## config.mk

```make
export PLATFORM = ihp-sg13g2
export DESIGN_NAME = fetch_queue
export DESIGN_NICKNAME = d
export VERILOG_FILES = /design/src/rtl/fetch_queue.sv
export SDC_FILE = /design/constraint.sdc
export NUM_CORES = 1
export LEC_CHECK = 0
export BUFFER_PORTS_ARGS = -buffer_cell sg13g2_buf_1
export CAP_MARGIN = 20
export CORE_MARGIN = 20
export CORE_UTILIZATION = 30
export DETAILED_ROUTE_END_ITERATION = 7
export PLACE_DENSITY = 0.52
export SYNTH_ARGS = -nofsm -noshare
export SYNTH_HDL_FRONTEND = slang
export SYNTH_SLANG_ARGS = --single-unit
```

## constraint.sdc

```tcl
create_clock -name CLK -period 4.79 [get_ports CLK]
set_clock_uncertainty 0.1 [all_clocks]
set_input_delay 0.2395 -clock CLK [delete_from_list [all_inputs] [get_ports CLK]]
set_output_delay 0.2395 -clock CLK [all_outputs]
set_load 0.02 [all_outputs]
```

## src/rtl/fetch_queue.sv

```systemverilog
// Instruction fetch stage: owns the PC, reads the icache and buffers two {instr, npc} entries for decode.
// Optional FETCH_PERF_CNT_EN adds saturating push and bubble counters as extra output ports.
module fetch_queue #(
    parameter logic [31:0] PC_INIT = 32'h0000_0000
) (
    input  logic        CLK,
    input  logic        RST,
    output logic        imemREN,
    output logic [31:0] imemaddr,
    input  logic [31:0] imemload,
    input  logic        ihit,
    input  logic        stall,
    input  logic        redirect,
    input  logic [31:0] redirect_pc,
    input  logic        halt,
    output logic [31:0] instr,
    output logic [31:0] npc,
    output logic        valid
`ifdef FETCH_PERF_CNT_EN
    ,
    output logic [31:0] fetch_count,
    output logic [31:0] bubble_count
`endif
);

    logic [31:0] r_pc;
    logic [1:0]  r_count;
    logic        r_head;
    logic        r_halted;
    logic [31:0] r_q_instr [2];
    logic [31:0] r_q_npc   [2];

    logic        w_ren;
    logic        w_push;
    logic        w_pop;
    logic        w_valid;
    logic        w_halt_take;
    logic        w_wr_idx;
    logic [31:0] w_pc_next;
    logic [31:0] w_redir_pc;

    assign w_valid     = (r_count != 2'd0);
    assign w_ren       = !r_halted && (r_count != 2'd2) && !redirect;
    assign w_push      = w_ren && ihit;
    assign w_pop       = w_valid && !stall;
    assign w_halt_take = halt && w_valid && !stall && !redirect;
    assign w_wr_idx    = r_head ^ r_count[0];
    assign w_pc_next   = r_pc + 32'd4;
    assign w_redir_pc  = redirect_pc & 32'hFFFF_FFFC;

    assign imemREN  = w_ren;
    assign imemaddr = r_pc & 32'hFFFF_FFFC;
    assign valid    = w_valid;
    assign instr    = w_valid ? r_q_instr[r_head] : 32'h0000_0000;
    assign npc      = w_valid ? r_q_npc[r_head]   : 32'h0000_0000;

    // Control state: redirect beats halt, halt beats normal push/pop bookkeeping.
    always_ff @(posedge CLK or posedge RST) begin
        if (RST) begin
            r_pc     <= PC_INIT;
            r_count  <= 2'd0;
            r_head   <= 1'b0;
            r_halted <= 1'b0;
        end else if (redirect) begin
            r_pc     <= w_redir_pc;
            r_count  <= 2'd0;
            r_head   <= 1'b0;
            r_halted <= 1'b0;
        end else if (w_halt_take) begin
            // The fetch still completes, but everything younger than HALT is thrown away.
            if (w_push) begin
                r_pc <= w_pc_next;
            end else begin
                r_pc <= r_pc;
            end
            r_count  <= 2'd0;
            r_head   <= 1'b0;
            r_halted <= 1'b1;
        end else begin
            if (w_push) begin
                r_pc <= w_pc_next;
            end else begin
                r_pc <= r_pc;
            end
            case ({w_push, w_pop})
                2'b10:   r_count <= r_count + 2'd1;
                2'b01:   r_count <= r_count - 2'd1;
                default: r_count <= r_count;
            endcase
            r_head   <= r_head ^ w_pop;
            r_halted <= r_halted;
        end
    end

    // Queue storage: written only on an accepted push outside redirect/halt cycles.
    always_ff @(posedge CLK or posedge RST) begin
        if (RST) begin
            r_q_instr[0] <= 32'h0000_0000;
            r_q_instr[1] <= 32'h0000_0000;
            r_q_npc[0]   <= 32'h0000_0000;
            r_q_npc[1]   <= 32'h0000_0000;
        end else if (w_push && !w_halt_take) begin
            r_q_instr[w_wr_idx] <= imemload;
            r_q_npc[w_wr_idx]   <= w_pc_next;
        end else begin
            r_q_instr[0] <= r_q_instr[0];
            r_q_instr[1] <= r_q_instr[1];
            r_q_npc[0]   <= r_q_npc[0];
            r_q_npc[1]   <= r_q_npc[1];
        end
    end

`ifdef FETCH_PERF_CNT_EN
    logic [31:0] r_fetch_count;
    logic [31:0] r_bubble_count;

    assign fetch_count  = r_fetch_count;
    assign bubble_count = r_bubble_count;

    // Saturating performance counters, cleared only by RST.
    always_ff @(posedge CLK or posedge RST) begin
        if (RST) begin
            r_fetch_count  <= 32'h0000_0000;
            r_bubble_count <= 32'h0000_0000;
        end else begin
            if (w_push && (r_fetch_count != 32'hFFFF_FFFF)) begin
                r_fetch_count <= r_fetch_count + 32'd1;
            end else begin
                r_fetch_count <= r_fetch_count;
            end
            if (!w_valid && !r_halted && (r_bubble_count != 32'hFFFF_FFFF)) begin
                r_bubble_count <= r_bubble_count + 32'd1;
            end else begin
                r_bubble_count <= r_bubble_count;
            end
        end
    end
`endif

endmodule

```

==> summary.txt, run 1 <==
CTS
  • TritonCTS clock tree: done
  • H-Tree Depth: 5
  • Clock Path Buffers: 3
  • Clk Latency, worst-skew pair: roughly 0.37 ns
  • Reg clk slew, reported paths: 0.03 ns
  • Root Buffer: buf_8
  • Post-CTS resize count: 0
  • Number of CTS-inserted buffers: approximately 50
  • Clk sinks: around 160
  • Setup Buffers After CTS: 0

Setup path
  • WP data required: a little under 5 ns
  • Data arrival, critical path: 2.30 ns
  • Setup crit end kind: register
  • Critical Path Start Type: register
  • R2R setup slack: 2.64 ns
  • Crit Path Category: register to register
  • Worst-path maximum fanout: 8

Finish
  • Final #Nets: 1,232
  • Register Area: between 7000 and 8000 sq um
  • Share of post-route cells with drive strength above 1: 0.0456
  • Ant. Diodes: 0
  • Multi-input logic area: between 6000 and 7000 sq um
  • Filler instances: slightly above 3,000
  • P&R area growth vs syn: 24.0%

Route
  • Antenna viol nets, final: 0
  • Final WL: roughly 33,000 microns
  • Initial drt markers: roughly 230
  • Routed vias: between 6,000 and 7,000
  • DRC: 0
  • Drt wl/cell: 28.8 microns
  • First-pass DRT Iterations: 4
  • Vias per cell: between 5 and 6

Floorplanning
  • Initial Util: 0.306
  • Core Area: a little under 50,000 sq um
  • Tap cell count: 0
  • Die Area: 69,000 sq um
  • Rows: 58
  • Die Y: 263 microns
  • Chip width: 263 microns
  • IO Pins: approximately 170

Yosys
  • Distinct cells, synth: 31
  • Synthesized area per cell: about 17 sq um
  • Synthesized flop and latch total: around 160
  • Top cells by count, synth: 158 x dfrbpq_1, 134 x a21oi_1, 95 x nand2_1, 81 x nor2_1, 69 x nand2b_1
  • Yosys top cell area share: 0.520
  • Seq/Total Area, Yosys: 0.520
  • Synthesized area: about 15,000 sq um
  • Largest cells by area after synthesis: dfrbpq_1 52%, a21oi_1 8.2%, mux2_1 8.2%
  • Ys flop type: dfrbpq_1
  • Cell taking the most area after synthesis: dfrbpq_1
  • Top-count cell post-synth: dfrbpq_1
  • Mapped Cells: just under 900
  • Synth warn: 1

Run status
  • Failing checks: fanout limit
  • Status: finished, violations left

STA
  • Final WS setup: 2.64 ns
  • Worst-Margin Slew: 0.723 ns
  • RSZ-0062 raised after global routing: no
  • Final Hold Vio Count: 0
  • Final setup viols: 0
  • Final Max Slew Viols: 0
  • Slew HR: 0.712
  • Achievable frequency: between 0.4 and 0.5 GHz
  • Final min period: ~2.2 ns
  • Tcrit/Tclk final: 0.450
  • Setup TNS: 0 ns
  • Max-fanout violation count: 1

Global route
  • Initial antenna violation count: 0
  • Largest net degree at the start of global routing: 17
  • First-pass GRT wire length: about 50,000 microns
  • GRT Util Overall: 0.0639
  • Vias in the first global route: between 7,000 and 8,000
  • Overflow after GRT: 0

Placed design
  • HPWL after DPL: 25,200 microns
  • Setup Slack @ Placement: roughly 2.3 ns
  • # port buffers: around 160
  • RePlAce Congestion: 0.540

Pwr
  • Power per cell area: between 200 and 250 nW/um^2
  • Peak VDD IR: 0.00191 V
  • Leakage power: between 2 and 2.5 uW

Job
  • Max-Cap Viols: 0

Hold path
  • Hold Path Class: primary input to register
## cells by family (layout without fill, tap and decap cells)
family | count (synthesis) | in the layout | share of synthesized area
muxes | 67 | 67 | 0.0817
DFF | 158 | 158 | 0.520
other | 1 | 4 | 0.000488
buffers and inverters | 97 | 388 | 0.0640
AOI/OAI and AO/OA | 174 | 174 | 0.110
xor gates and xnor gates | 29 | 29 | 0.0283
and+or+nand+nor | 342 | 342 | 0.196
## what timing repair did
item                                   in CTS  in global routing
setup endpoints to repair                   0                  0
hold buffers                               62                  0
endpoints found under the hold margin      94                  0
## stage by stage
stage	utilization	hold WS (ns)	total power [uW]	cells	instance area (sq um)
2_1_floorplan	-	0.172	2710	871	14900
3_3_place_gp	0.327	0.192	2830	1049	15900
3_5_place_dp	0.327	0.193	2830	1049	15900
4_1_cts	0.379	0.00560	4330	1162	18500
5_1_grt	0.379	0.00922	4470	1162	18500
6_report	0.379	0.0337	4290	1162	18500
## power breakdown
part	switching (uW)	total, uW	internal, uW
Combinational	260	504	244
Sequential	126	2340	2220
Clock	453	1450	991
## critical path, cell delays in order, from the launching register on
cell      delay [ns]
dfrbpq_1        0.25
nor2b_1         0.09
nor4_1          0.57
nor2_1          0.39
buf_1           0.21
buf_1           0.19
a22oi_1         0.14
nand3_1         0.10
## sequential cells by signal (all words and copies together) (netlist names)
name / count
r_q_npc: 60
r_halted: 1
r_q_instr: 64
r_count: 2
r_head: 1
r_pc: 30
## layer usage
layer	global-route usage	wire, microns	vias to the layer above
Metal5	0	0	-
Metal4	0	186	0
Metal3	0.115	17000	42
Metal2	0.143	16300	3193
Metal1	-	-	3649
## cells in the final DEF (no fill, tap or decap), types with 4 or more instances in the layout
master | netlist | final
dfrbpq_1 | 158 | 158
nor3_1 | 6 | 6
o21ai_1 | 15 | 15
nand2b_1 | 69 | 69
a21oi_1 | 134 | 134
buf_1 | 54 | 262
nand2_1 | 95 | 95
nand3b_1 | 6 | 6
xor2_1 | 18 | 18
xnor2_1 | 11 | 11
nand4_1 | 10 | 10
dlygate4sd3_1 | 0 | 62
or3_1 | 12 | 12
nor2_1 | 81 | 81
nand3_1 | 43 | 43
buf_16 | 0 | 16
nor2b_1 | 5 | 5
nor4_1 | 6 | 6
mux2_1 | 67 | 67
inv_1 | 13 | 15
a22oi_1 | 22 | 22
tielo | 1 | 4
buf_8 | 12 | 33
## area by class of cell
| class | instances | share of cell area |
|---|---|---|
| sequential | 158 | 0.419 |
| multi-input combinational | 612 | 0.335 |
| timing repair buffer | 324 | 0.158 |
| clock buffer | 49 | 0.0815 |
| inverter | 13 | 0.00383 |
| tie | 4 | 0.00157 |
| clock inverter | 2 | 0.000590 |
## final timing paths
check	startpoint	end	cells past startpoint
min	redirect_pc[29]	r_pc[29]$_DFFE_PP0P_	3
max	r_count[0]$_DFFE_PP0P_	r_pc[28]$_DFFE_PP0P_	7
min reg2reg	r_q_npc[14]$_DFFE_PP0P_	r_q_npc[14]$_DFFE_PP0P_	2
min in group asynchronous	RST	r_q_instr[35]$_DFFE_PP0P_	2
max in group asynchronous	RST	r_pc[10]$_DFFE_PP0P_	6
max reg2reg	r_count[0]$_DFFE_PP0P_	r_pc[28]$_DFFE_PP0P_	7
Note: power is estimated with default switching activity, not from simulation.
==> run 2: changes to the inputs <==
==> constraint.sdc (replaced) <==
create_clock -name CLK -period 2.2 [get_ports CLK]
set_clock_uncertainty 0.1 [all_clocks]
set_input_delay 0.11 -clock CLK [delete_from_list [all_inputs] [get_ports CLK]]
set_output_delay 0.11 -clock CLK [all_outputs]
set_load 0.02 [all_outputs]
==> summary.txt, run 2 (synthesis results as in run 1) <==
Finish
  • P&R area growth vs syn: 26.0%
  • Max reg flops: 64 (unchanged)
  • Most frequent cells in the layout: 265 x buf_1, 157 x dfrbpq_1, 134 x a21oi_1
  • Final #Nets: 1,257 (+2.0%)
  • Share of post-route cells with drive strength above 1: 0.0581 (+0.0125)
  • Regs by FF count: r_q_instr: 64 flops, r_q_npc: 60 flops, r_pc: 30 flops
  • Most common cell after layout, fill and taps aside: buf_1
  • Most flops, register: r_q_instr
  • Ant. Diodes: 0 (unchanged)
  • Fin util: 0.385 (+0.00633)

Setup path
  • Crit Path Category: register to output port
  • Top delay family on crit path: buffers and inverters
  • R2R setup slack: 0.41 ns (-2.23 ns)
  • R2r endpoint: r_q_npc[49]$_DFFE_PP0P_
  • Register-to-Register Path Depth: 6 (-1)
  • Critical Path Start Type: register
  • Crit-path slowest cell: dfrbpq_1
  • WP data required: 1.99 ns (-2.95 ns)
  • Worst-path maximum fanout: 8 (unchanged)
  • Data arrival, critical path: 1.70 ns (-0.60 ns)
  • Critical R2R Launch: r_pc[3]$_DFFE_PP0P_
  • Setup crit end kind: output port
  • CP Launch Point: r_count[0]$_DFFE_PP0P_
  • Critical Path Max Stage Delay: 0.24 ns (-0.33 ns)
  • WP depth: 7 (unchanged)
  • Crit path cell chain: nor2_2 > buf_2 > buf_1 > buf_1 > buf_2 > a21oi_1 > buf_1
  • Buf+Inv Stages, Crit Path: 5 (+3)
  • Most used cell, CP: buf_1
  • Worst setup endpoint: instr[12]

Placed design
  • RePlAce Congestion: 0.549 (+1.6%)
  • # port buffers: 161 (unchanged)
  • HPWL after DPL: 25,600 microns (+1.3%)

Run status
  • Failing checks: fanout limit
  • Status: finished, violations left

Global route
  • Overflow after GRT: 0 (unchanged)
  • GRT Util Overall: 0.0644 (+0.000526)
  • Vias in the first global route: 7,583 (+0.69%)
  • First-pass GRT wire length: 51,700 microns (+0.63%)
  • Largest net degree at the start of global routing: 17 (unchanged)
  • Initial antenna violation count: 0 (unchanged)

Route
  • Final WL: 33,500 microns (about the same)
  • DRC: 0 (unchanged)
  • Antenna viol nets, final: 0 (unchanged)
  • Routed vias: 6,918 (+0.49%)
  • Initial drt markers: 249 (+9.2%)
  • Vias per cell: 5.83 (-1.6%)
  • Drt wl/cell: 28.2 microns (-2.1%)
  • First-pass DRT Iterations: 4 (unchanged)

CTS
  • Clock Path Buffers: 3 (unchanged)
  • H-Tree Depth: 5 (unchanged)
  • Clk sinks: 158 (unchanged)
  • Clk Latency, worst-skew pair: 0.38 ns (about the same)
  • Reg clk slew, reported paths: 0.03 ns (about the same)
  • TritonCTS clock tree: done
  • Number of CTS-inserted buffers: 49 (unchanged)
  • Setup Buffers After CTS: 0 (unchanged)
  • Root Buffer: buf_8

Floorplanning
  • Die Y: 263 microns (unchanged)
  • Die Area: 69,000 sq um (unchanged)
  • Rows: 58 (unchanged)
  • Chip width: 263 microns (unchanged)
  • Tap cell count: 0 (unchanged)
  • Initial Util: 0.306 (unchanged)
  • IO Pins: 168 (unchanged)
  • Core Area: 48,700 sq um (unchanged)

STA
  • Worst-Margin Slew: 0.449 ns (-0.274 ns)
  • Slew HR: 0.821 (+0.109)
  • Final min period: approximately 1.9 ns
  • Max-fanout violation count: 1 (unchanged)
  • Setup TNS: 0 ns (unchanged)
  • Achievable frequency: ~0.52 GHz
  • Final Max Slew Viols: 0 (unchanged)
  • Tcrit/Tclk final: 0.869
  • Final Hold Vio Count: 0 (unchanged)
  • Final setup viols: 0 (unchanged)
  • RSZ-0062 raised after global routing: no

Pwr
  • NetSw: 1830 uW (+120%)
  • Power per cell area: 499 nW/um^2 (+110%)
  • Leakage power: 1.98 uW (-0.97%)
  • Clock Power Share: 0.336 (about the same)
  • Reg power frac: 0.545 (about the same)
  • Net Sw Frac: 0.196 (about the same)
  • Int Pwr: 7530 uW (+120%)
  • Peak VDD IR: 0.00785 V (+310%)
  • Comb power frac: 0.119 (+0.002)

Job
  • Max-Cap Viols: 0 (unchanged)

Hold path
  • Hold Path Class: primary input to register
  • Min-delay src: imemload[6]
[run 2: how the worst min path moves through the flow]
stage	to	slack, ns	cells past startpoint
2_1_floorplan	r_pc[10]$_DFFE_PP0P_	0.13	2
3_3_place_gp	r_q_npc[30]$_DFFE_PP0P_	0.19	2
3_5_place_dp	r_q_npc[19]$_DFFE_PP0P_	0.19	2
4_1_cts	r_pc[11]$_DFFE_PP0P_	0.17	4
5_1_grt	r_q_instr[62]$_DFFE_PP0P_	0.12	3
6_report	r_q_instr[6]$_DFFE_PP0P_	0.20	3
[run 2: what timing repair did]
item | 4_1_cts | 5_1_grt
resized for setup | 0 | 5
hold endpoints to repair | 100 | 0
endpoints found under the setup margin | 0 | 14
hold buffers | 71 | 0
[run 2: power groups by stage]
stage	Sequential, uW	Clock, uW	Combinational [uW]
2_1_floorplan	5080	0	785
3_3_place_gp	5130	0	1030
3_5_place_dp	5140	0	1040
4_1_cts	5110	3200	1130
5_1_grt	5170	3350	1250
6_report	5110	3150	1110
[run 2: tightest hold or removal path: stages]
cell and delay [ns]:
dlygate4sd3_1 0.34, buf_1 0.08, mux2_1 0.09
[run 2: per-layer routing]
layer | up-vias | GRT usage | wire [microns]
Metal1 | 3698 | - | -
Metal2 | 3174 | 0.148 | 16900
Metal3 | 46 | 0.113 | 16400
Metal4 | 0 | 0 | 125
Metal5 | - | 0 | 0
[run 2: layout make-up]
| cell class | count | area [sq um] |
|---|---|---|
| clock buffer | 49 | 1500 |
| clock inverter | 2 | 10.9 |
| fill | 3081 | 30000 |
| inverter | 13 | 72.6 |
| multi-input combinational | 612 | 6190 |
| sequential | 158 | 7740 |
| tie | 4 | 29.0 |
| timing repair buffer | 349 | 3220 |
[run 2: through the flow]
step                hold slack (ns)  power (uW)  area [sq um]  setup slack (ns)  instances
floorplan                     0.127        5870         14900             0.411        871
global placement              0.193        6160         16100             0.413       1065
detailed placement            0.193        6180         16100             0.406       1065
CTS                           0.174        9440         18800            0.0448       1187
global route                  0.125        9770         18800            0.0166       1187
finish                        0.196        9360         18800             0.288       1187
==> run 3: changes to the inputs <==
--- a/config.mk
+++ b/config.mk
@@ -10,7 +10,7 @@
 export CORE_MARGIN = 20
 export CORE_UTILIZATION = 30
 export DETAILED_ROUTE_END_ITERATION = 7
-export PLACE_DENSITY = 0.52
+export PLACE_DENSITY = 0.53
 export SYNTH_ARGS = -nofsm -noshare
 export SYNTH_HDL_FRONTEND = slang
 export SYNTH_SLANG_ARGS = --single-unit
==> constraint.sdc (replaced) <==
create_clock -name CLK -period 1.7 [get_ports CLK]
set_clock_uncertainty 0.1 [all_clocks]
set_input_delay 0.085 -clock CLK [delete_from_list [all_inputs] [get_ports CLK]]
set_output_delay 0.085 -clock CLK [all_outputs]
set_load 0.02 [all_outputs]
==> summary.txt, run 3 (synthesis results as in run 1) <==
Setup path
  • Most used cell, CP: dlygate4sd3_1
  • Critical Path Max Stage Delay: 0.46 ns (+0.22 ns)
  • Setup crit end kind: register
  • R2R setup slack: 0.10 ns (-0.31 ns)
  • Worst-path maximum fanout: 5 (-3)
  • Crit-path slowest cell: dlygate4sd3_1
  • Critical Path Start Type: primary input
  • Crit Path Category: primary input to register
  • WP data required: 1.85 ns (-0.14 ns)
  • Top delay family on crit path: buffers and inverters
  • Data arrival, critical path: 1.76 ns (+0.06 ns)
  • Buf+Inv Stages, Crit Path: 4 (-1)
  • Crit path cell chain: dlygate4sd3_1 > nor2_1 > buf_1 > nand3_1 > nand3_1 > dlygate4sd3_1 > a21oi_1 > dlygate4sd3_1

CTS
  • H-Tree Depth: 5 (unchanged)
  • Setup Buffers After CTS: 0 (unchanged)
  • Root Buffer: buf_8
  • Number of CTS-inserted buffers: 49 (unchanged)
  • Clk Latency, worst-skew pair: 0.37 ns (about the same)
  • Reg clk slew, reported paths: 0.03 ns (about the same)
  • Clk sinks: 158 (unchanged)
  • TritonCTS clock tree: done
  • Clock Path Buffers: 3 (unchanged)

Pwr
  • Peak VDD IR: 0.00526 V (-33%)
  • Net Sw Frac: 0.197 (+0.00114)
  • Leakage power: 1.99 uW (about the same)
  • Reg power frac: 0.542 (-0.003)
  • Tot Pwr: 12,200 uW (+30%)
  • NetSw: 2390 uW (+31%)
  • Comb power frac: 0.122 (+0.003)
  • Power per cell area: 640 nW/um^2 (+28%)
  • Int Pwr: 9760 uW (+30%)
  • Clock Power Share: 0.335 (about the same)

Floorplanning
  • Rows: 58 (unchanged)
  • Tap cell count: 0 (unchanged)
  • Die Y: 263 microns (unchanged)
  • IO Pins: 168 (unchanged)
  • Die Area: 69,000 sq um (unchanged)
  • Chip width: 263 microns (unchanged)
  • Initial Util: 0.306 (unchanged)
  • Core Area: 48,700 sq um (unchanged)

Finish
  • Ant. Diodes: 0 (unchanged)
  • Multi-input logic area: 6190 sq um (unchanged)
  • Final #Nets: 1,277 (+1.6%)
  • Most common cell after layout, fill and taps aside: buf_1
  • Most frequent cells in the layout: 256 x buf_1, 157 x dfrbpq_1, 134 x a21oi_1
  • Register Area: 7740 sq um (unchanged)
  • P&R area growth vs syn: 27.7%
  • Filler instances: 3,018 (-2.0%)
  • Fin util: 0.390 (+0.00492)
  • Regs by FF count: r_q_instr: 64 flops, r_q_npc: 60 flops, r_pc: 30 flops
  • Share of post-route cells with drive strength above 1: 0.0820 (+0.0239)
  • Max reg flops: 64 (unchanged)
  • Most flops, register: r_q_instr
  • Finished Layout Cells: 1,207 (+1.7%)

STA
  • Final Hold Vio Count: 0 (unchanged)
  • Final min period: between 1.5 and 2 ns
  • Tcrit/Tclk final: 0.947
  • Max-fanout violation count: 1 (unchanged)
  • Worst-Margin Slew: 0.338 ns (-0.111 ns)
  • Hold Slack: 0.120 ns (-0.0759 ns)
  • Achievable frequency: just over 0.6 GHz
  • Setup TNS: 0 ns (unchanged)
  • Slew HR: 0.865 (+0.0444)
  • Final Max Slew Viols: 0 (unchanged)
  • RSZ-0062 raised after global routing: no
  • Final setup viols: 0 (unchanged)

Run status
  • Status: finished, violations left
  • Failing checks: fanout limit

Route
  • First-pass DRT Iterations: 4 (unchanged)
  • Vias per cell: 5.80 (-0.51%)
  • Antenna viol nets, final: 0 (unchanged)
  • Drt wl/cell: 28.3 microns (+0.40%)
  • Routed vias: 6,999 (+1.2%)
  • Final WL: 34,200 microns (+2.1%)
  • Initial drt markers: 230 (-7.6%)
  • DRC: 0 (unchanged)

Global route
  • Initial antenna violation count: 0 (unchanged)
  • First-pass GRT wire length: 52,200 microns (+1.0%)
  • GRT Util Overall: 0.0655 (+0.00104)
  • Largest net degree at the start of global routing: 17 (unchanged)
  • Overflow after GRT: 0 (unchanged)
  • Vias in the first global route: 7,605 (+0.29%)

Placed design
  • RePlAce Congestion: 0.543 (-0.98%)
  • # port buffers: 161 (unchanged)
  • Placed Cells: 1,087 (+2.1%)
  • HPWL after DPL: 26,100 microns (+2.0%)

Job
  • Max-Cap Viols: 0 (unchanged)

Hold path
  • Hold Path Class: primary input to register
## run 3: worst register-to-register path, stage by stage (launching register included)
cell	delay, ns
dfrbpq_1	0.19
nor2_1	0.08
buf_1	0.14
nand3_1	0.10
nand3_1	0.06
dlygate4sd3_1	0.38
a21oi_1	0.06
dlygate4sd3_1	0.38
## run 3: per-stage QoR
step	setup slack [ns]	cell area [sq um]
finish	0.0895	19000
global route	0.00158	19000
CTS	0.0207	19000
detailed placement	0.121	16300
global placement	0.135	16300
floorplan	0.221	14900
## run 3: final cells by class
type                            count  area share
Timing Repair Buffer              369       0.182
Clock buffer                       49      0.0792
Sequential cell                   158       0.407
Multi-Input combinational cell    612       0.326
Tie cell                            4     0.00153
Clock inverter                      2    0.000573
Inverter                           13     0.00401
## run 3: worst paths after layout
kind	startpoint	end	depth (start not counted)
max	redirect	r_count[1]$_DFFE_PP0P_	8
min	ihit	r_pc[31]$_DFFE_PP0P_	6
max reg2reg	r_halted$_DFFE_PP0P_	r_count[1]$_DFFE_PP0P_	7
min reg2reg	r_q_npc[3]$_DFFE_PP0P_	r_q_npc[3]$_DFFE_PP0P_	2
max in group asynchronous	RST	r_q_npc[55]$_DFFE_PP0P_	5
min in group asynchronous	RST	r_q_npc[26]$_DFFE_PP0P_	4
## run 3: power by group through the flow
| stage | clock network (uW) | registers (uW) | logic, uW |
|---|---|---|---|
| global route | 4310 | 6660 | 1680 |
| finish | 4080 | 6590 | 1490 |
| detailed placement | 0 | 6630 | 1390 |
| global placement | 0 | 6620 | 1380 |
| CTS | 4150 | 6590 | 1510 |
| floorplan | 0 | 6560 | 1020 |
## run 3: what timing repair did
action | CTS | global route
setup endpoints to repair | 37 | 34
hold buffers | 70 | 0
hold endpoints to repair | 100 | 0
gates resized for setup | 10 | 13
## run 3: routing by layer
layer / wire length [microns] / track usage
Metal2: 17400 / 0.150
Metal3: 16700 / 0.115
Metal4: 122 / 0
Metal5: 0 / 0
